The PDK used here is IHP SG13G2 with a modified .lib file: the timing, capacitance and power values were changed, while the .lef, .gds and wire RC files are unchanged. All results below are for the modified .lib, and differ from what the original PDK gives.

==> src/rtl/decode_hazard_stage.sv <==
// Fetch/decode pipeline register with load-use bubble insertion and flush squash.
// A load in EX whose destination is read by the held instruction costs one nop bubble.
//
// state | meaning
// RUN   | normal flow; a load-use match on the held instruction inserts a bubble
// HOLD  | bubble already issued for this load; the held instruction advances next edge
module decode_hazard_stage #(
  parameter logic [31:0] NOP_INSTR  = 32'h34000000,
  parameter logic [23:0] NOP_BUNDLE = 24'h0E2531,
  parameter logic [31:0] RESET_PC   = 32'h00400000,
  parameter int          CNT_W      = 16
) (
  input  logic             clk,
  input  logic             reset,
  input  logic [31:0]      instruction_in,
  input  logic [23:0]      bundle_in,
  input  logic [31:0]      pc_seq_in,
  input  logic             flush_in,
  input  logic             ex_mem_read_in,
  input  logic [4:0]       ex_rt_in,
  output logic [31:0]      instruction_out,
  output logic [23:0]      bundle_out,
  output logic [31:0]      pc_seq_out,
  output logic [4:0]       rs_out,
  output logic [4:0]       rt_out,
  output logic             valid_out,
  output logic             stall_out,
  output logic [CNT_W-1:0] bubble_count_out
);

  localparam logic [0:0] RUN  = 1'b0;
  localparam logic [0:0] HOLD = 1'b1;

  logic [0:0]       state;
  logic [31:0]      h_instr;
  logic [23:0]      h_bundle;
  logic [31:0]      h_pc;
  logic             h_valid;
  logic [CNT_W-1:0] bubble_count;

  logic [5:0] h_opcode;
  logic       uses_rt;
  logic       rs_match;
  logic       rt_match;
  logic       hazard;

  // R-type, beq, bne and sw read rt as a source; other opcodes write it.
  always_comb begin
    h_opcode = h_instr[31:26];
    uses_rt  = (h_opcode == 6'h00) || (h_opcode == 6'h04) ||
               (h_opcode == 6'h05) || (h_opcode == 6'h2B);
    rs_match = (ex_rt_in == h_instr[25:21]);
    rt_match = uses_rt && (ex_rt_in == h_instr[20:16]);
    hazard   = (state == RUN) && h_valid && ex_mem_read_in &&
               (ex_rt_in != 5'd0) && (rs_match || rt_match);
  end

  assign stall_out = hazard && !flush_in;

  always_comb begin
    if (stall_out) begin
      instruction_out = NOP_INSTR;
      bundle_out      = NOP_BUNDLE;
      valid_out       = 1'b0;
    end else begin
      instruction_out = h_instr;
      bundle_out      = h_bundle;
      valid_out       = h_valid;
    end
    pc_seq_out = h_pc;
    rs_out     = instruction_out[25:21];
    rt_out     = instruction_out[20:16];
  end

  assign bubble_count_out = bubble_count;

  always_ff @(posedge clk or negedge reset) begin
    if (!reset) begin
      state        <= RUN;
      h_instr      <= NOP_INSTR;
      h_bundle     <= NOP_BUNDLE;
      h_pc         <= RESET_PC;
      h_valid      <= 1'b0;
      bubble_count <= '0;
    end else if (flush_in) begin
      state    <= RUN;
      h_instr  <= NOP_INSTR;
      h_bundle <= NOP_BUNDLE;
      h_pc     <= pc_seq_in;
      h_valid  <= 1'b0;
    end else if (hazard) begin
      state <= HOLD;
      if (bubble_count != {CNT_W{1'b1}})
        bubble_count <= bubble_count + {{(CNT_W-1){1'b0}}, 1'b1};
    end else begin
      state    <= RUN;
      h_instr  <= instruction_in;
      h_bundle <= bundle_in;
      h_pc     <= pc_seq_in;
      h_valid  <= 1'b1;
    end
  end

endmodule
==> config.mk <==
export PLATFORM = ihp-sg13g2
export DESIGN_NAME = decode_hazard_stage
export DESIGN_NICKNAME = d
export VERILOG_FILES = /design/src/rtl/decode_hazard_stage.sv
export SDC_FILE = /design/constraint.sdc
export NUM_CORES = 1
export LEC_CHECK = 0
export BUFFER_PORTS_ARGS = -buffer_cell sg13g2_buf_2
export CAP_MARGIN = 15
export CORE_UTILIZATION = 45
export CTS_CLUSTER_DIAMETER = 100
export DETAILED_ROUTE_END_ITERATION = 8
export LIB_FILES = /design/modified/sg13g2_stdcell_typ_1p20V_25C.lib
export MAX_ROUTING_LAYER = Metal4
export PLACE_DENSITY = 0.78
export SYNTH_ARGS = -nofsm -noshare
export SYNTH_HDL_FRONTEND = slang
export SYNTH_SLANG_ARGS = --single-unit
==> constraint.sdc <==
create_clock -name clk -period 1.4 [get_ports clk]
set_input_delay 0.28 -clock clk [delete_from_list [all_inputs] [get_ports clk]]
set_output_delay 0.28 -clock clk [all_outputs]
set_load 0.005 [all_outputs]
==> ihp-sg13g2_excerpts/config.mk <==
# Excerpt of ihp-sg13g2/config.mk
# The design's config.mk overrides what is set with ?=.
export DONT_USE_CELLS += \
sg13g2_lgcp_1 \
sg13g2_sighold \
sg13g2_slgcp_1 \
sg13g2_dfrbp_2
export MIN_ROUTING_LAYER    ?= Metal2
export MAX_ROUTING_LAYER    ?= Metal5
==> ihp-sg13g2_excerpts/tech.lef <==
# Excerpt of ihp-sg13g2/lef/sg13g2_tech.lef
LAYER Metal2
  TYPE ROUTING ;
  DIRECTION VERTICAL ;
  PITCH 0.48 ;
  WIDTH 0.20 ;
END Metal2
LAYER Metal3
  TYPE ROUTING ;
  DIRECTION HORIZONTAL ;
  PITCH 0.42 ;
  WIDTH 0.20 ;
END Metal3
LAYER Metal4
  TYPE ROUTING ;
  DIRECTION VERTICAL ;
  PITCH 0.48 ;
  WIDTH 0.20 ;
END Metal4
LAYER Metal5
  TYPE ROUTING ;
  DIRECTION HORIZONTAL ;
  PITCH 0.42 ;
  WIDTH 0.20 ;
END Metal5
# Excerpt of ihp-sg13g2/lef/sg13g2_stdcell.lef
SITE CoreSite
  CLASS CORE ;
  SIZE 0.48 BY 3.78 ;
END CoreSite
==> ihp-sg13g2_excerpts/setRC.tcl <==
# Excerpt of ihp-sg13g2/setRC.tcl
# Resistance in kohm and capacitance in pF, per um of wire. Final timing uses extracted values instead.
set_layer_rc -layer Metal2 -resistance 2.53519E-03 -capacitance 1.69121E-04
set_layer_rc -layer Metal3 -resistance 1.54329E-03 -capacitance 1.82832E-04
set_layer_rc -layer Metal4 -resistance 6.31424E-04 -capacitance 1.66454E-04
set_layer_rc -layer Metal5 -resistance 6.84051E-04 -capacitance 8.57431E-05
set_wire_rc -signal -resistance 2.07259E-03 -capacitance 1.73072E-04
set_wire_rc -clock -resistance 2.48603E-03 -capacitance 1.44812E-04
==> ihp-sg13g2_excerpts/modified/cells.lib <==
/* modified .lib (not the original values) */
/* Excerpt of the modified library that the flow read. It holds, for a selection of cell families,
   the type with the most instances after synthesis (run 1). Some cells of the worst setup path
   after synthesis (run 1) are included. Delay tables are given for some arcs of that path, cut to
   the rows and columns near its slews and loads. Of an arc's conditions, only those that set its
   delay on the path are kept. The other tables are samples, cut to their first index points. Other
   cells, attributes and tables are omitted. */
/* /design/modified/sg13g2_stdcell_typ_1p20V_25C.lib (modified) */
library (sg13g2_stdcell_typ_1p20V_25C) {
  delay_model : table_lookup;
  capacitive_load_unit (1,pf);
  leakage_power_unit : "1pW";
  time_unit : "1ns";
  voltage_unit : "1V";
  input_threshold_pct_fall : 50;
  input_threshold_pct_rise : 50;
  nom_voltage : 1.2;
  output_threshold_pct_fall : 50;
  output_threshold_pct_rise : 50;
  slew_lower_threshold_pct_fall : 20;
  slew_lower_threshold_pct_rise : 20;
  slew_upper_threshold_pct_fall : 80;
  slew_upper_threshold_pct_rise : 80;
  power_lut_template (POWER_7x7ds1) {
    variable_1 : input_transition_time;
    variable_2 : total_output_net_capacitance;
  }
  lu_table_template (TIMING_DELAY_7x7ds1) {
    variable_1 : input_net_transition;
    variable_2 : total_output_net_capacitance;
  }
  power_lut_template (passive_POWER_7x1ds1) {
    variable_1 : input_transition_time;
  }
  cell (sg13g2_a21o_1) {
    area : 12.7008;
    cell_leakage_power : 126.637;
    pin (X) {
      direction : "output";
      function : "((A1*A2)+B1)";
      max_capacitance : 0.3;
    }
    pin (A1) {
      direction : "input";
      capacitance : 0.00220124;
    }
    pin (A2) {
      direction : "input";
      capacitance : 0.00227395;
    }
    pin (B1) {
      direction : "input";
      capacitance : 0.00213162;
    }
  }
  cell (sg13g2_a21oi_2) {
    area : 14.5152;
    pin (Y) {
      direction : "output";
      function : "!((A1*A2)+B1)";
      max_capacitance : 0.6;
      timing () {
        related_pin : "B1";
        timing_sense : negative_unate;
        timing_type : combinational;
        when : "(A1 * !A2)";
        cell_fall (TIMING_DELAY_7x7ds1) {
          index_1 ("0.174, 0.3294");
          index_2 ("0.001, 0.0468");
          values ( \
            "0.0597527, 0.185258", \
            "0.0747383, 0.246988" \
          );
        }
      }
    }
    pin (A1) {
      direction : "input";
      capacitance : 0.00470856;
    }
    pin (A2) {
      direction : "input";
      capacitance : 0.00492503;
    }
    pin (B1) {
      direction : "input";
      capacitance : 0.00456849;
    }
  }
  cell (sg13g2_and2_1) {
    area : 9.072;
    cell_leakage_power : 82.566;
    pin (X) {
      direction : "output";
      function : "(A*B)";
      max_capacitance : 0.3;
      timing () {
        related_pin : "B";
        timing_sense : positive_unate;
        timing_type : combinational;
        cell_fall (TIMING_DELAY_7x7ds1) {
          index_1 ("0.0186, 0.0966");
          index_2 ("0.001, 0.0234");
          values ( \
            "0.0553003, 0.106168", \
            "0.0876293, 0.139515" \
          );
        }
      }
    }
    pin (A) {
      direction : "input";
      capacitance : 0.00269511;
    }
    pin (B) {
      direction : "input";
      capacitance : 0.00268829;
    }
  }
  cell (sg13g2_buf_1) {
    area : 7.2576;
    cell_leakage_power : 75.0156;
    pin (X) {
      direction : "output";
      function : "A";
      max_capacitance : 0.3;
      timing () {
        related_pin : "A";
        timing_sense : positive_unate;
        timing_type : combinational;
        cell_fall (TIMING_DELAY_7x7ds1) {
          index_1 ("0.0186, 0.0966");
          index_2 ("0.001, 0.0234, 0.039");
          values ( \
            "0.0453205, 0.0927863, 0.122786", \
            "0.0735139, 0.122237, 0.152293" \
          );
        }
      }
    }
    pin (A) {
      direction : "input";
      capacitance : 0.0026029;
    }
  }
  cell (sg13g2_dfrbpq_1) {
    area : 48.9888;
    cell_leakage_power : 316.52;
    pin (Q) {
      direction : "output";
      function : "IQ";
      max_capacitance : 0.3;
      timing () {
        related_pin : "CLK";
        timing_sense : non_unate;
        timing_type : rising_edge;
        cell_rise (TIMING_DELAY_7x7ds1) {
          index_1 ("0.0186, 0.0966");
          index_2 ("0.001, 0.0234, 0.039");
          values ( \
            "0.189138, 0.268083, 0.320495", \
            "0.234598, 0.314239, 0.366792" \
          );
        }
      }
    }
    pin (CLK) {
      direction : "input";
      capacitance : 0.00227114;
      internal_power () {
        rise_power (passive_POWER_7x1ds1) {
          index_1 ("0.0186, 0.0966, 0.174");
          values ( \
            "0.00983165, 0.00948784, 0.00951134" \
          );
        }
      }
    }
    pin (D) {
      direction : "input";
      capacitance : 0.00116409;
    }
    pin (RESET_B) {
      direction : "input";
      capacitance : 0.00417106;
    }
    ff (IQ,IQN) {
      clear : "RESET_B'";
      clocked_on : "CLK";
      next_state : "D";
    }
  }
  cell (sg13g2_inv_1) {
    area : 5.4432;
    cell_leakage_power : 45.3623;
    pin (Y) {
      direction : "output";
      function : "!(A)";
      max_capacitance : 0.3;
    }
    pin (A) {
      direction : "input";
      capacitance : 0.0031542;
    }
  }
  cell (sg13g2_inv_8) {
    area : 18.144;
    pin (Y) {
      direction : "output";
      function : "!(A)";
      max_capacitance : 2.4;
      timing () {
        related_pin : "A";
        timing_sense : negative_unate;
        timing_type : combinational;
        cell_rise (TIMING_DELAY_7x7ds1) {
          index_1 ("0.0186, 0.0966, 0.174");
          index_2 ("0.001, 0.1872");
          values ( \
            "0.0143719, 0.0744726", \
            "0.0264436, 0.111773", \
            "0.0322109, 0.141383" \
          );
        }
      }
    }
    pin (A) {
      direction : "input";
      capacitance : 0.0246958;
    }
  }
  cell (sg13g2_mux2_1) {
    area : 18.144;
    cell_leakage_power : 167.511;
    pin (X) {
      direction : "output";
      function : "(!S*A0)+(S*A1)";
      max_capacitance : 0.3;
      timing () {
        related_pin : "A0";
        timing_sense : positive_unate;
        timing_type : combinational;
        cell_rise (TIMING_DELAY_7x7ds1) {
          index_1 ("0.0186, 0.0966, 0.174");
          index_2 ("0.001, 0.0234");
          values ( \
            "0.093315, 0.176728", \
            "0.135262, 0.219067", \
            "0.163806, 0.248666" \
          );
        }
      }
      internal_power () {
        related_pin : "S";
        rise_power (POWER_7x7ds1) {
          index_1 ("0.0186, 0.0966");
          index_2 ("0.001, 0.0234");
          values ( \
            "0.00508299, 0.00529613", \
            "0.00503184, 0.00523417" \
          );
        }
      }
    }
    pin (A0) {
      direction : "input";
      capacitance : 0.00236347;
    }
    pin (A1) {
      direction : "input";
      capacitance : 0.00245192;
    }
    pin (S) {
      direction : "input";
      capacitance : 0.00429276;
    }
  }
  cell (sg13g2_nand2_1) {
    area : 7.2576;
    cell_leakage_power : 76.3709;
    pin (Y) {
      direction : "output";
      function : "!(A*B)";
      max_capacitance : 0.3;
      internal_power () {
        related_pin : "B";
        rise_power (POWER_7x7ds1) {
          index_1 ("0.0186, 0.0966");
          index_2 ("0.001, 0.0234, 0.039");
          values ( \
            "0.00147698, 0.00158869, 0.00157", \
            "0.00136147, 0.00148561, 0.00148955" \
          );
        }
      }
    }
    pin (A) {
      direction : "input";
      capacitance : 0.00230874;
    }
    pin (B) {
      direction : "input";
      capacitance : 0.0023825;
    }
  }
  cell (sg13g2_nand4_1) {
    area : 10.8864;
    pin (Y) {
      direction : "output";
      function : "!(A*B*C*D)";
      max_capacitance : 0.3;
      timing () {
        related_pin : "A";
        timing_sense : negative_unate;
        timing_type : combinational;
        cell_fall (TIMING_DELAY_7x7ds1) {
          index_1 ("0.0186, 0.0966");
          index_2 ("0.001, 0.0234");
          values ( \
            "0.0439995, 0.181882", \
            "0.0641285, 0.207516" \
          );
        }
      }
    }
    pin (A) {
      direction : "input";
      capacitance : 0.00229682;
    }
    pin (B) {
      direction : "input";
      capacitance : 0.00240827;
    }
    pin (C) {
      direction : "input";
      capacitance : 0.00242326;
    }
    pin (D) {
      direction : "input";
      capacitance : 0.00239947;
    }
  }
  cell (sg13g2_nor3_1) {
    area : 9.072;
    cell_leakage_power : 84.6248;
    pin (Y) {
      direction : "output";
      function : "!(A+B+C)";
      max_capacitance : 0.3;
    }
    pin (A) {
      direction : "input";
      capacitance : 0.0033723;
    }
    pin (B) {
      direction : "input";
      capacitance : 0.00338493;
    }
    pin (C) {
      direction : "input";
      capacitance : 0.00324661;
    }
  }
  cell (sg13g2_nor4_2) {
    area : 21.7728;
    pin (Y) {
      direction : "output";
      function : "!(A+B+C+D)";
      max_capacitance : 0.6;
      timing () {
        related_pin : "B";
        timing_sense : negative_unate;
        timing_type : combinational;
        cell_rise (TIMING_DELAY_7x7ds1) {
          index_1 ("0.0966, 0.174, 0.3294");
          index_2 ("0.001, 0.0468, 0.078");
          values ( \
            "0.154173, 0.477252, 0.693565", \
            "0.173492, 0.502096, 0.718867", \
            "0.200111, 0.549206, 0.767143" \
          );
        }
      }
    }
    pin (A) {
      direction : "input";
      capacitance : 0.00644995;
    }
    pin (B) {
      direction : "input";
      capacitance : 0.00640322;
    }
    pin (C) {
      direction : "input";
      capacitance : 0.00635271;
    }
    pin (D) {
      direction : "input";
      capacitance : 0.00619805;
    }
  }
  cell (sg13g2_o21ai_1) {
    area : 9.072;
    cell_leakage_power : 73.4512;
    pin (Y) {
      direction : "output";
      function : "!((A1+A2)*B1)";
      max_capacitance : 0.3;
      timing () {
        related_pin : "A1";
        timing_sense : negative_unate;
        timing_type : combinational;
        cell_rise (TIMING_DELAY_7x7ds1) {
          index_1 ("0.0186, 0.0966");
          index_2 ("0.001, 0.0234, 0.039");
          values ( \
            "0.0621626, 0.207973, 0.307815", \
            "0.0886739, 0.23811, 0.338215" \
          );
        }
      }
    }
    pin (A1) {
      direction : "input";
      capacitance : 0.00384357;
    }
    pin (A2) {
      direction : "input";
      capacitance : 0.00380828;
    }
    pin (B1) {
      direction : "input";
      capacitance : 0.00365898;
    }
  }
  cell (sg13g2_or4_1) {
    area : 14.5152;
    cell_leakage_power : 83.153;
    pin (X) {
      direction : "output";
      function : "(A+B+C+D)";
      max_capacitance : 0.3;
      timing () {
        related_pin : "A";
        timing_sense : positive_unate;
        timing_type : combinational;
        cell_rise (TIMING_DELAY_7x7ds1) {
          index_1 ("0.0186, 0.0966");
          index_2 ("0.001, 0.0234");
          values ( \
            "0.056742, 0.11524", \
            "0.0929292, 0.151299" \
          );
        }
      }
    }
    pin (A) {
      direction : "input";
      capacitance : 0.00282076;
    }
    pin (B) {
      direction : "input";
      capacitance : 0.00272189;
    }
    pin (C) {
      direction : "input";
      capacitance : 0.00268619;
    }
    pin (D) {
      direction : "input";
      capacitance : 0.0025967;
    }
  }
  cell (sg13g2_xnor2_1) {
    area : 14.5152;
    cell_leakage_power : 118.808;
    pin (Y) {
      direction : "output";
      function : "!(A^B)";
      max_capacitance : 0.3;
      timing () {
        related_pin : "A";
        timing_sense : non_unate;
        timing_type : combinational;
        cell_rise (TIMING_DELAY_7x7ds1) {
          index_1 ("0.0186, 0.0966, 0.174");
          index_2 ("0.001, 0.0234");
          values ( \
            "0.070171, 0.240475", \
            "0.1057, 0.281972", \
            "0.127771, 0.317813" \
          );
        }
      }
    }
    pin (A) {
      direction : "input";
      capacitance : 0.00489096;
    }
    pin (B) {
      direction : "input";
      capacitance : 0.00442683;
    }
  }
}
The following results are with the modified .lib, not the original.
# ---- Word-level counts from Yosys, hierarchy flattened
# Index checks and enable logic that the tools add are counted.
dict set report word_totals {
  reg_bits 106
  elab_cells 43
  output_inout_bits 116
}
dict set report classes {
  n_addsub 1
  muxes 13
  n_reduce_logical 14
  n_eq_ne 7
  n_bitwise 2
}
# operator count
set op_table {}
lappend op_table {{$mux W32} 5}
lappend op_table {{$mux W24} 3}
lappend op_table {{$add A16 B1 Y16 const B} 1}
lappend op_table {{$ne A16 B16 Y1 const B} 1}
lappend op_table {{$eq A6 B3 Y1 const B} 2}
lappend op_table {{$eq A5 B5 Y1} 2}
lappend op_table {{$eq A6 B6 Y1 const B} 1}
lappend op_table {{$logic_and A1 B1 Y1} 6}
lappend op_table {{$logic_not A6 Y1} 1}
lappend op_table {{$mux W1} 5}
lappend op_table {{$reduce_bool A5 Y1} 1}
lappend op_table {{$logic_or A1 B1 Y1} 4}
lappend op_table {{$reduce_and A3 Y1} 1}
lappend op_table {{$ne A2 B2 Y1 const B} 1}
lappend op_table {{$not A1 Y1} 2}
lappend op_table {{$logic_not A1 Y1} 1}

# ---- Logic depth before layout (Yosys ltp)
# Gate-level depths: netlist (run 1).
dict set report depth {
  ltp_word 9
  ltp_mapped 10
  mapped_depth_nobuf 6
}

# ---- Least setup slack after synthesis (run 1)
# Ideal clock, no wire load.
dict set report synth_path {
  path_kind {input-to-output}
  start {input flush_in}
  end {output rs_out[0]}
  setup_slack_ps -127
  t_required_ps 1120
  stages 10
  t_arrival_ps 1247
  path_cell_list {buf_8 inv_8 nand4_1 nor4_2 a21oi_2 buf_4 buf_4 buf_2 and2_1 buf_1}
}
dict set report synth_via {
  elab_chain_cells 3
}
# element line_no
set synth_lines {}
lappend synth_lines {{start, declared} 18} ;# input logic flush_in,
lappend synth_lines {{$logic_not A1 Y1} 58} ;# assign stall_out = hazard && !flush_in;
lappend synth_lines {{$logic_and A1 B1 Y1} 58}
lappend synth_lines {{$mux W32} 61} ;# if (stall_out) begin
lappend synth_lines {{end, declared} 24} ;# output logic [4:0] rs_out,
# Every way passes these cells.

# ---- Worst setup path after layout (run 1)
dict set report layout_path {
  start {register h_instr[28]}
  end {output instruction_out[12]}
}
dict set report layout_via {
  elab_chain_cells 9
  elab_cells_between_ends 12
}
# element line_no
set layout_lines {}
lappend layout_lines {{start, declared} 35} ;# logic [31:0] h_instr;
lappend layout_lines {{start signal, assigned} 97} ;# h_instr <= instruction_in;
lappend layout_lines {{$eq A6 B3 Y1 / $logic_not A6 Y1 (equally long branches)} 50} ;# uses_rt = (h_opcode == 6'h00) || (h_opcode == 6'h04) ||
lappend layout_lines {{$logic_or A1 B1 Y1 (2 in series)} 50}
lappend layout_lines {{$logic_or A1 B1 Y1 (*)} 51} ;# (h_opcode == 6'h05) || (h_opcode == 6'h2B);
lappend layout_lines {{$logic_and A1 B1 Y1 (*)} 53} ;# rt_match = uses_rt && (ex_rt_in == h_instr[20:16]);
lappend layout_lines {{$logic_or A1 B1 Y1 (*)} 55} ;# (ex_rt_in != 5'd0) && (rs_match || rt_match);
lappend layout_lines {{$logic_and A1 B1 Y1 (*)} 55}
lappend layout_lines {{$logic_and A1 B1 Y1 (*)} 58}
lappend layout_lines {{$mux W32 (*)} 61}
lappend layout_lines {{end, declared} 21} ;# output logic [31:0] instruction_out,
# Mark *: on every way between the ends. The rest lies on a longest branch, timed or not.

# ---- Cells and area after synthesis (run 1), for the excerpt's cell types
# lib_cell count total_area_um2
set synth_cells_by_type {}
lappend synth_cells_by_type {dfrbpq_1 106 5192.8}
lappend synth_cells_by_type {nand2_1 104 754.8}
lappend synth_cells_by_type {and2_1 47 426.4}
lappend synth_cells_by_type {o21ai_1 45 408.2}
lappend synth_cells_by_type {mux2_1 32 580.6}
lappend synth_cells_by_type {buf_1 23 166.9}
lappend synth_cells_by_type {xnor2_1 19 275.8}
lappend synth_cells_by_type {a21o_1 14 177.8}
lappend synth_cells_by_type {nor3_1 13 117.9}
lappend synth_cells_by_type {nand4_1 9 98.0}
lappend synth_cells_by_type {inv_1 4 21.8}
lappend synth_cells_by_type {nor4_2 1 21.8}
lappend synth_cells_by_type {inv_8 1 18.1}
lappend synth_cells_by_type {a21oi_2 1 14.5}
lappend synth_cells_by_type {or4_1 1 14.5}
lappend synth_cells_by_type {{other types (16)} 54 673.1}
lappend synth_cells_by_type {{all cells} 474 8963.1}

# ---- Cell delays on the worst setup path before layout (run 1)
# Ideal clock, no wire load.
dict set report synth_path_start {
  path_kind {input-to-output}
  input_arrival_ns 0.2800
}
# lib_cell pins edge_in_out input_slew_ns fanout load_pF arc_delay_ns out_arrival_ns
set synth_path_arcs {}
lappend synth_path_arcs {buf_8 A->X fall->fall 0.0000 4 0.0337 0.0564 0.3364}
lappend synth_path_arcs {inv_8 A->Y fall->rise 0.0237 10 0.0246 0.0230 0.3594}
lappend synth_path_arcs {nand4_1 A->Y rise->fall 0.0186 3 0.0151 0.1309 0.4903}
lappend synth_path_arcs {nor4_2 B->Y fall->rise 0.1525 4 0.0127 0.2517 0.7420}
lappend synth_path_arcs {a21oi_2 B1->Y rise->fall 0.2027 3 0.0105 0.0903 0.8322}
lappend synth_path_arcs {buf_4 A->X fall->fall 0.0833 10 0.0488 0.1093 0.9415}
lappend synth_path_arcs {buf_4 A->X fall->fall 0.0452 10 0.0269 0.0802 1.0218}
lappend synth_path_arcs {buf_2 A->X fall->fall 0.0310 10 0.0256 0.0860 1.1078}
lappend synth_path_arcs {and2_1 B->X fall->fall 0.0444 2 0.0076 0.0810 1.1888}
lappend synth_path_arcs {buf_1 A->X fall->fall 0.0315 1 0.0050 0.0585 1.2473}
dict set report synth_capture {
  t_arrival_ns 1.2473
  t_required_ns 1.1200
  setup_slack_ns -0.1273
}

The following results are with the modified .lib, not the original.
==> results of run 1 <==
cell families after synthesis:
logic type,count (synthesis),synth area share [%]
xor+xnor,23,3.725
buf+inv,48,5.628
compound gates,64,7.166
simple gates,201,19.07
mux,32,6.478
flops,106,57.94
worst register-to-register path, delay by kind of cell (launching register included):
kind                      cells  stage delay (ps)
and+or+nand+nor               3              360
buffers and inverters         4              320
DFF                           1              230
AOI/OAI and AO/OA             1              180
xor gates and xnor gates      2              260
registers in the layout, indices dropped and copies added, names as in the netlist:
name and cells:
pc_seq_out 32, bubble_count_out 16, state 1, h_bundle 24
h_instr 32, h_valid 1
layer usage:
| metal | up-vias | GRT usage, % | share of wire, % |
|---|---|---|---|
| Metal3 | 72 | 13.34 | 40 |
| Metal4 | 0 | 0.2769 | 2.2 |
| Metal1 | 2265 | - | - |
| Metal5 | - | - | 0 |
| Metal2 | 1949 | 25.47 | 58 |
cell type report:
cell class                      count  area [um2]
Sequential cell                   106        5207
Fill cell                         910        6385
Clock buffer                       23       792.9
Timing Repair Buffer              327        3395
Multi-Input combinational cell    320        3319
Inverter                            5       39.92
placed cells by master (no fill, tap or decap), types with 19 or more instances in the layout:
| cell type | instances |
|---|---|
| o21ai_1 | 45 |
| buf_2 | 226 |
| nand2_1 | 93 |
| xnor2_1 | 19 |
| buf_1 | 72 |
| buf_8 | 20 |
| and2_1 | 47 |
| buf_16 | 22 |
| mux2_1 | 32 |
| dfrbpq_1 | 98 |
timing repair:
action	in CTS	in global routing
hold buffers	0	0
endpoints found under the setup margin	170	173
resized for setup	46	18
setup buffers	12	7
gates cloned	0	0
pin swaps	7	10
per-stage QoR:
stage | hold slack (ps) | setup slack, ps | area, um2 | instances
floorplan | 290.0 | -64.82 | 9072 | 474
global placement | 299.6 | -164.6 | 11450 | 742
detailed placement | 303.0 | -231.9 | 11450 | 742
CTS | 136.6 | -405.5 | 12600 | 777
global route | 144.6 | -490.0 | 12750 | 781
finish | 155.1 | -341.3 | 12750 | 781
report_power, final:
group | switching [mW] | total, mW | internal [mW]
Combinational | 0.215 | 0.412 | 0.197
Clock | 0.860 | 2.12 | 1.26
Sequential | 0.0547 | 3.81 | 3.76
synth_stat cells, drive strengths merged:
| cell | n | share of area (%) |
|---|---|---|
| a21o | 14 | 2.0 |
| a21oi | 4 | 0.47 |
| a221oi | 1 | 0.16 |
| and2 | 47 | 4.8 |
| and3 | 2 | 0.28 |
| and4 | 2 | 0.32 |
| buf | 43 | 5.2 |
| dfrbpq | 106 | 58 |
| inv | 5 | 0.45 |
| mux2 | 32 | 6.5 |
| nand2 | 104 | 8.4 |
| nand2b | 1 | 0.10 |
| nand3 | 8 | 0.81 |
| nand4 | 9 | 1.1 |
| nor2 | 6 | 0.53 |
| nor2b | 2 | 0.20 |
| nor3 | 17 | 2.0 |
| nor4 | 1 | 0.24 |
| o21ai | 45 | 4.6 |
| or2 | 1 | 0.10 |
| or4 | 1 | 0.16 |
| xnor2 | 19 | 3.1 |
| xor2 | 4 | 0.65 |
final timing paths:
kind	start	endpoint	slack (ps)
max reg2reg	h_instr[20]	bubble_count_out[12]	-130
max	h_instr[28]	instruction_out[12]	-340
min in group asynchronous	reset	bubble_count_out[6]	280
min	pc_seq_in[22]	pc_seq_out[22]	160
max in group asynchronous	reset	h_instr[0]	740
min reg2reg	h_instr[0]	h_instr[0]	310
==> flow_summary.toml, run 1 <==
[status]
outcome = "complete, but fails checks"
violations = "fanout limit, setup timing"

[setup_path]
rr_worst_depth = 10
critPathTopFamily = "buffers and inverters"
path_max_fanout = 8
slowest_stage = "dfrbpq_1"
path_class = "reg -> out"
worstPathCellList = "nor2b_2 -> nand4_1 -> a221oi_1 -> buf_2 -> a21oi_2 -> buf_4 -> buf_4 -> buf_1 -> and2_1 -> buf_2"
slowest_delay_ps = 210
startpoint_type = "register"
required_ps = 1120
cp_num_buf_inv = 5
cp.depth = 10
critPathArrivalTime_ps = 1460
end_kind = "output pin"

[global_route]
overflow = 0
grt_pass1_wl_um = 32980
grt_pass1_vias = 4628
antenna_found_initial = 0
grtUsageTotal_pct = 13.06
grt_max_degree = 17

[route]
dr.pass1.iters = 4
vias = 4286
wl_metal3_um = 8677
first_iter_violations = 191
drt-metal2-wl_um = 12550
wl_metal4_um = 481
postRouteAntennaNets = 0
routed_wl_um = 21710
wl_per_cell_um = 27.80
viasPerCell = 5.488
drc = 0

[yosys]
yosysWarnings = 1
netlist_area_um2 = 8963
syn_nets = 571
avgSynthCellArea_um2 = 18.91
synthCells = 474
ys_ff_latch = 106
synth.distinct_cells = 31
seq_area_frac_synth_pct = 57.94

[cells_and_area]
fin_util_pct = 66.64
area_growth_pct = 42.29
final_nets = 874
antenna_cells = 0
drive_above_1_share_pct = 39.44

[timing]
fmax_mhz = 574.3
finalClockSkew_ps = 6.589
finalHoldViolations = 0
setup_tns_ps = -25140
drv_slew = 0
worst_slack_ps = -341.3
worst_pin_slew_ps = 271.4
drv_fanout = 1
fin_crit_ps = 1741
slew_headroom_pct = 89.17
setup_viol = 154
finalCritPeriodShare_pct = 124.4
rsz0062_at_grt = "true"

[floorplan]
taps = 0
ios = 213
rows = 36
die_y_um = 176.1
die_width_um = 176.1
start_util_pct = 46.83
core_um2 = 19140
dieArea_um2 = 31020

[pwr]
peakVddDrop_uv = 22800
powerDensity_nw_per_um2 = 497.7
p_total_mw = 6.347
leakagePower_nw = 488.3

[clock_network]
cts_buffer_depth = 2
cts_tree = "done"
cts_buffers = 17
clk_pin_slew_ps = 20
insertion_delay_ps = 270
cts_htree_levels = 4
cts-root-buf = "buf_8"
cts_sinks = 106

[min_path]
hold-path-cell-count = 2
hold_path.class = "in -> reg"

[placed_design]
place.gp.congestion = 0.7039
io_buffers = 212
dpl.hpwl_um = 17600

[job]
cap_violations = 0
(Power assumes the default switching activity.)
==> run 2, diff against run 1 <==
--- a/config.mk
+++ b/config.mk
@@ -7,12 +7,13 @@
 export LEC_CHECK = 0
 export BUFFER_PORTS_ARGS = -buffer_cell sg13g2_buf_2
 export CAP_MARGIN = 15
+export CORE_MARGIN = 20
 export CORE_UTILIZATION = 45
 export CTS_CLUSTER_DIAMETER = 100
 export DETAILED_ROUTE_END_ITERATION = 8
 export LIB_FILES = /design/modified/sg13g2_stdcell_typ_1p20V_25C.lib
 export MAX_ROUTING_LAYER = Metal4
-export PLACE_DENSITY = 0.78
+export PLACE_DENSITY_LB_ADDON = 0.08
 export SYNTH_ARGS = -nofsm -noshare
 export SYNTH_HDL_FRONTEND = slang
 export SYNTH_SLANG_ARGS = --single-unit
The following results are with the modified .lib, not the original.
==> run 2 against run 1 <==
The flow still finishes with violations (fanout limit, setup timing). Non-clock buffer count up 16. Sequential cell count unchanged. Via count increased by 1.9%. Sequential power about the same. Cell count rose by 2.0%. Wire length is 4.5% higher. Design area grew 8.9%. Highest routed layer unchanged.
==> flow_summary.toml, run 2 (synthesized netlist as in run 1, its figures left out) <==
[global_route]
overflow = 0
antenna_found_initial = 0
grt.busiest_layer = "Metal2"
grt_pass1_vias = 4821
grtUsageTotal_pct = 12.52
use_metal2_pct = 23.18
grt_max_degree = 17
metal3_usage_pct = 13.94
grt_pass1_wl_um = 33590
grt_use_metal4_pct = 0

[setup_path]
required_ps = 1120
rrSetupSlack_ps = -360
end_kind = "output pin"
r2r-end = "bubble_count_out[10]"
path_max_fanout = 8
critPathArrivalTime_ps = 1570
crit_start = "h_instr[16]"
startpoint_type = "register"
path_class = "reg -> out"
rr_worst_depth = 12
worstSetupEndpoint = "rt_out[3]"
r2r_start = "h_instr[16]"

[route]
wl_per_cell_um = 28.46
drc = 0
wl_metal4_um = 197
postRouteAntennaNets = 0
routed_wl_um = 22680
viasPerCell = 5.479
drt-metal2-wl_um = 12940
vias = 4367
first_iter_violations = 178
wl_metal3_um = 9541
dr.pass1.iters = 4

[placed_design]
io_buffers = 212
place.gp.congestion = 0.7305
dpl_worst_slack_ps = -193.1
dpl.hpwl_um = 17460

[clock_network]
cts_tree = "done"
cts_sinks = 106
clk_pin_slew_ps = 20
cts_buffers = 17
cts_buffer_depth = 2
insertion_delay_ps = 260
cts-root-buf = "buf_8"
cts_htree_levels = 4
holdBufCountCts = 0

[timing]
rsz0062_at_grt = "true"
worst_slack_ps = -451.9
finalClockSkew_ps = 3.679
drv_slew = 0
fmax_mhz = 540.0
setup_tns_ps = -48560
slew_headroom_pct = 90.77
drv_fanout = 1
setup_viol = 173
finalHoldViolations = 0
worst_pin_slew_ps = 231.5
fin_crit_ps = 1852
finalCritPeriodShare_pct = 132.3

[min_path]
hold_path.class = "in -> reg"

[floorplan]
die_y_um = 181.1
ios = 213
die_width_um = 181.1
rows = 36
start_util_pct = 46.83
taps = 0
dieArea_um2 = 32810
core_um2 = 19140

[pwr]
seq_power_share_pct = 60.0
peakVddDrop_uv = 12420
switching_share_pct = 17.77
pwr-share-comb_pct = 6.8
pwr-share-clk_pct = 33.2
leakagePower_nw = 433.8
powerDensity_nw_per_um2 = 457.3
p_int_mw = 5.225
switchingPower_mw = 1.129

[cells_and_area]
drive_above_1_share_pct = 47.55
area_growth_pct = 55.02
final_common_cell = "buf_2"
antenna_cells = 0
final_cell_mix = "buf_2 (225), dfrbpq_1 (100), buf_1 (65)"
final_nets = 890

[status]
outcome = "complete, but fails checks"
violations = "fanout limit, setup timing"

[job]
cap_violations = 0
[run 2: stage by stage]
| step | util, % | power, mW | cells | area (um2) | hold slack (ps) |
|---|---|---|---|---|---|
| after floorplan | - | 3.949 | 474 | 9072 | 290.0 |
| after global placement | 60.41 | 4.220 | 744 | 11560 | 298.8 |
| after detailed placement | 60.41 | 4.229 | 744 | 11560 | 302.9 |
| after CTS | 69.34 | 6.384 | 788 | 13270 | 146.4 |
| after global routing | 72.60 | 6.541 | 797 | 13890 | 147.4 |
| final | 72.60 | 6.354 | 797 | 13890 | 156.4 |
[run 2: cell type report]
cell class                      instances  area (um2)
Clock buffer                           23       792.9
Fill cell                             828        5244
Inverter                                5       39.92
Multi-Input combinational cell        320        3514
Sequential cell                       106        5204
Timing Repair Buffer                  343        4344
[run 2: routing by layer]
metal / part of all wire, % / up-vias
Metal1: - / 2286
Metal3: 42 / 36
Metal5: 0 / -
Metal2: 57 / 2045
Metal4: 0.87 / 0
[run 2: power by group through the flow]
stage / Sequential (mW) / Combinational (mW) / Clock (mW)
6_report: 3.81 / 0.429 / 2.11
5_1_grt: 3.82 / 0.477 / 2.24
4_1_cts: 3.81 / 0.420 / 2.16
3_5_place_dp: 3.83 / 0.402 / 0
3_3_place_gp: 3.82 / 0.396 / 0
2_1_floorplan: 3.82 / 0.132 / 0
[run 2: worst min-delay path by stage]
stage	from	to	slack [ps]	cells after the start
floorplan	h_bundle[15]	h_bundle[15]	290	2
global placement	h_instr[3]	h_instr[3]	300	2
detailed placement	h_instr[0]	h_instr[0]	300	2
CTS	pc_seq_in[22]	pc_seq_out[22]	150	2
global route	pc_seq_in[22]	pc_seq_out[22]	150	2
finish	pc_seq_in[22]	pc_seq_out[22]	160	2
[run 2: timing repair]
action,in CTS,in global routing
setup buffers,36,23
gates resized for setup,94,78
setup endpoints to repair,168,173
gates cloned,0,0
pin swaps,16,24
[run 2: worst max-delay path, cell delays in order, from the launching register on]
cell and delay (ps):
dfrbpq_1 230, xnor2_1 120, nand4_1 160, nor3_2 230, a21oi_2 170, buf_2 100
buf_8 70, buf_16 70, and2_1 80, buf_2 70
==> run 3, diff against run 2 <==
--- a/config.mk
+++ b/config.mk
@@ -11,6 +11,7 @@
 export CORE_UTILIZATION = 45
 export CTS_CLUSTER_DIAMETER = 100
 export DETAILED_ROUTE_END_ITERATION = 8
+export GPL_TIMING_DRIVEN = 0
 export LIB_FILES = /design/modified/sg13g2_stdcell_typ_1p20V_25C.lib
 export MAX_ROUTING_LAYER = Metal4
 export PLACE_DENSITY_LB_ADDON = 0.08
The following results are with the modified .lib, not the original.
==> run 3 against run 2 <==
The flow still finishes with violations (fanout limit, setup timing). Sequential cell count stayed put. Critical path depth is 3 higher. Setup slack worse by 150 ps. Non-clock buffer count is 5 higher. Critical path type unchanged. Clock skew is 1.2 ps higher. Combinational power is 0.9% lower. Largest power group unchanged. First-iteration DRC count is 2.8% higher. Sequential share of layout area is 0.36 points lower. Die area stayed put. Global-route usage is 0.66 points higher. Sequential power hardly changed. Design area is 1.1% higher.
==> flow_summary.toml, run 3 (synthesized netlist as in run 1, its figures left out) <==
[status]
outcome = "complete, but fails checks"
violations = "fanout limit, setup timing"

[setup_path]
end_kind = "output pin"
crit_top_cell = "buf_16"
rr_worst_depth = 17
cp_num_buf_inv = 7
path_class = "reg -> out"
startpoint_type = "register"
slowest_delay_ps = 250
path_max_fanout = 7
required_ps = 1120
cp.depth = 12
slowest_stage = "a221oi_1"
critPathArrivalTime_ps = 1730
worstPathCellList = "nor2b_2 -> or4_1 -> a221oi_1 -> a21oi_2 -> buf_2 -> buf_8 -> buf_16 -> buf_16 -> buf_16 -> and2_1 -> buf_1 -> buf_2"
critPathTopFamily = "buffers and inverters"

[cells_and_area]
drive_above_1_share_pct = 44.76
antenna_cells = 0
final_cell_mix = "buf_2 (221), dfrbpq_1 (97), buf_1 (77)"
fill_cells = 820
final_common_cell = "buf_2"
area_growth_pct = 56.70
final_nets = 895

[clock_network]
insertion_delay_ps = 270
holdBufCountCts = 0
cts-root-buf = "buf_8"
cts_htree_levels = 4
cts_buffer_depth = 2
cts_sinks = 106
cts_tree = "done"
cts_buffers = 17
clk_pin_slew_ps = 30

[route]
vias = 4464
routed_wl_um = 24260
dr.pass1.iters = 4
drc = 0
postRouteAntennaNets = 0
viasPerCell = 5.566
first_iter_violations = 183
wl_per_cell_um = 30.25

[timing]
setup_tns_ps = -72340
drv_fanout = 1
fin_crit_ps = 2005
rsz0062_at_grt = "true"
drv_slew = 0
fmax_mhz = 498.7
finalCritPeriodShare_pct = 143.2
worst_slack_ps = -605.1
slew_headroom_pct = 86.61
finalClockSkew_ps = 4.865
setup_viol = 173
worst_pin_slew_ps = 335.9
finalHoldViolations = 0

[floorplan]
start_util_pct = 46.83
dieArea_um2 = 32810
taps = 0
die_width_um = 181.1
core_um2 = 19140
rows = 36
ios = 213
die_y_um = 181.1

[pwr]
powerDensity_nw_per_um2 = 453.5
p_total_mw = 6.370
leakagePower_nw = 420.0
peakVddDrop_uv = 5248

[global_route]
grt_pass1_wl_um = 34550
grt_max_degree = 17
grt.busiest_layer = "Metal2"
grt_pass1_vias = 4575
overflow = 0
grtUsageTotal_pct = 13.18
antenna_found_initial = 0
grt_use_metal4_pct = 0
use_metal2_pct = 24.48
metal3_usage_pct = 14.62

[placed_design]
io_buffers = 211
dpl.hpwl_um = 18380
place.gp.congestion = 0.7222

[min_path]
hold_path.class = "in -> reg"
hold-path-cell-count = 3

[job]
cap_violations = 0
[run 3: report_power, final]
part | total (mW) | internal [mW] | switching, mW
combinational | 0.425 | 0.207 | 0.218
sequential | 3.81 | 3.76 | 0.0575
clock | 2.13 | 1.26 | 0.867
[run 3: worst min-delay path, stage by stage]
cell     delay, ps
buf_2           50
nand2_1         30
o21ai_1         40
[run 3: worst paths after layout]
path / startpoint / to / slack (ps)
max: h_instr[28] / rt_out[0] / -610
min: instruction_in[16] / h_instr[16] / 170
max reg2reg: h_instr[28] / h_bundle[13] / -480
min reg2reg: h_bundle[21] / h_bundle[21] / 310
max in group asynchronous: reset / bubble_count_out[8] / 590
min in group asynchronous: reset / pc_seq_out[18] / 360
[run 3: per-stage QoR]
step	setup WS, ps	instances	utilization, %	instance area [um2]	hold slack (ps)
2_1_floorplan	-64.82	474	-	9072	290.0
3_3_place_gp	-370.7	685	57.40	10990	298.9
3_5_place_dp	-1046	731	59.15	11320	303.4
4_1_cts	-582.4	787	70.24	13440	145.5
5_1_grt	-693.1	802	73.39	14050	152.4
6_report	-605.1	802	73.39	14050	170.6
[run 3: timing repair]
| item | CTS | global route |
|---|---|---|
| pin swaps | 9 | 16 |
| setup buffers | 42 | 26 |
| setup endpoints to repair | 169 | 173 |
| resized for setup | 135 | 58 |
| hold endpoints to repair | 0 | 0 |
[run 3: routing by layer]
layer / wire [um] / vias up
Metal1: - / 2312
Metal5: 0 / -
Metal3: 10270 / 69
Metal2: 13600 / 2083
Metal4: 393 / 0
[run 3: final cells by class]
class	count	area, um2	area share (%)
Buffer	43	899.9	6.407
Timing Repair Buffer	305	3651	25.99
Sequential cell	106	5209	37.09
Inverter	5	39.92	0.2842
Multi-Input combinational cell	320	3453	24.58
Clock buffer	23	792.9	5.645
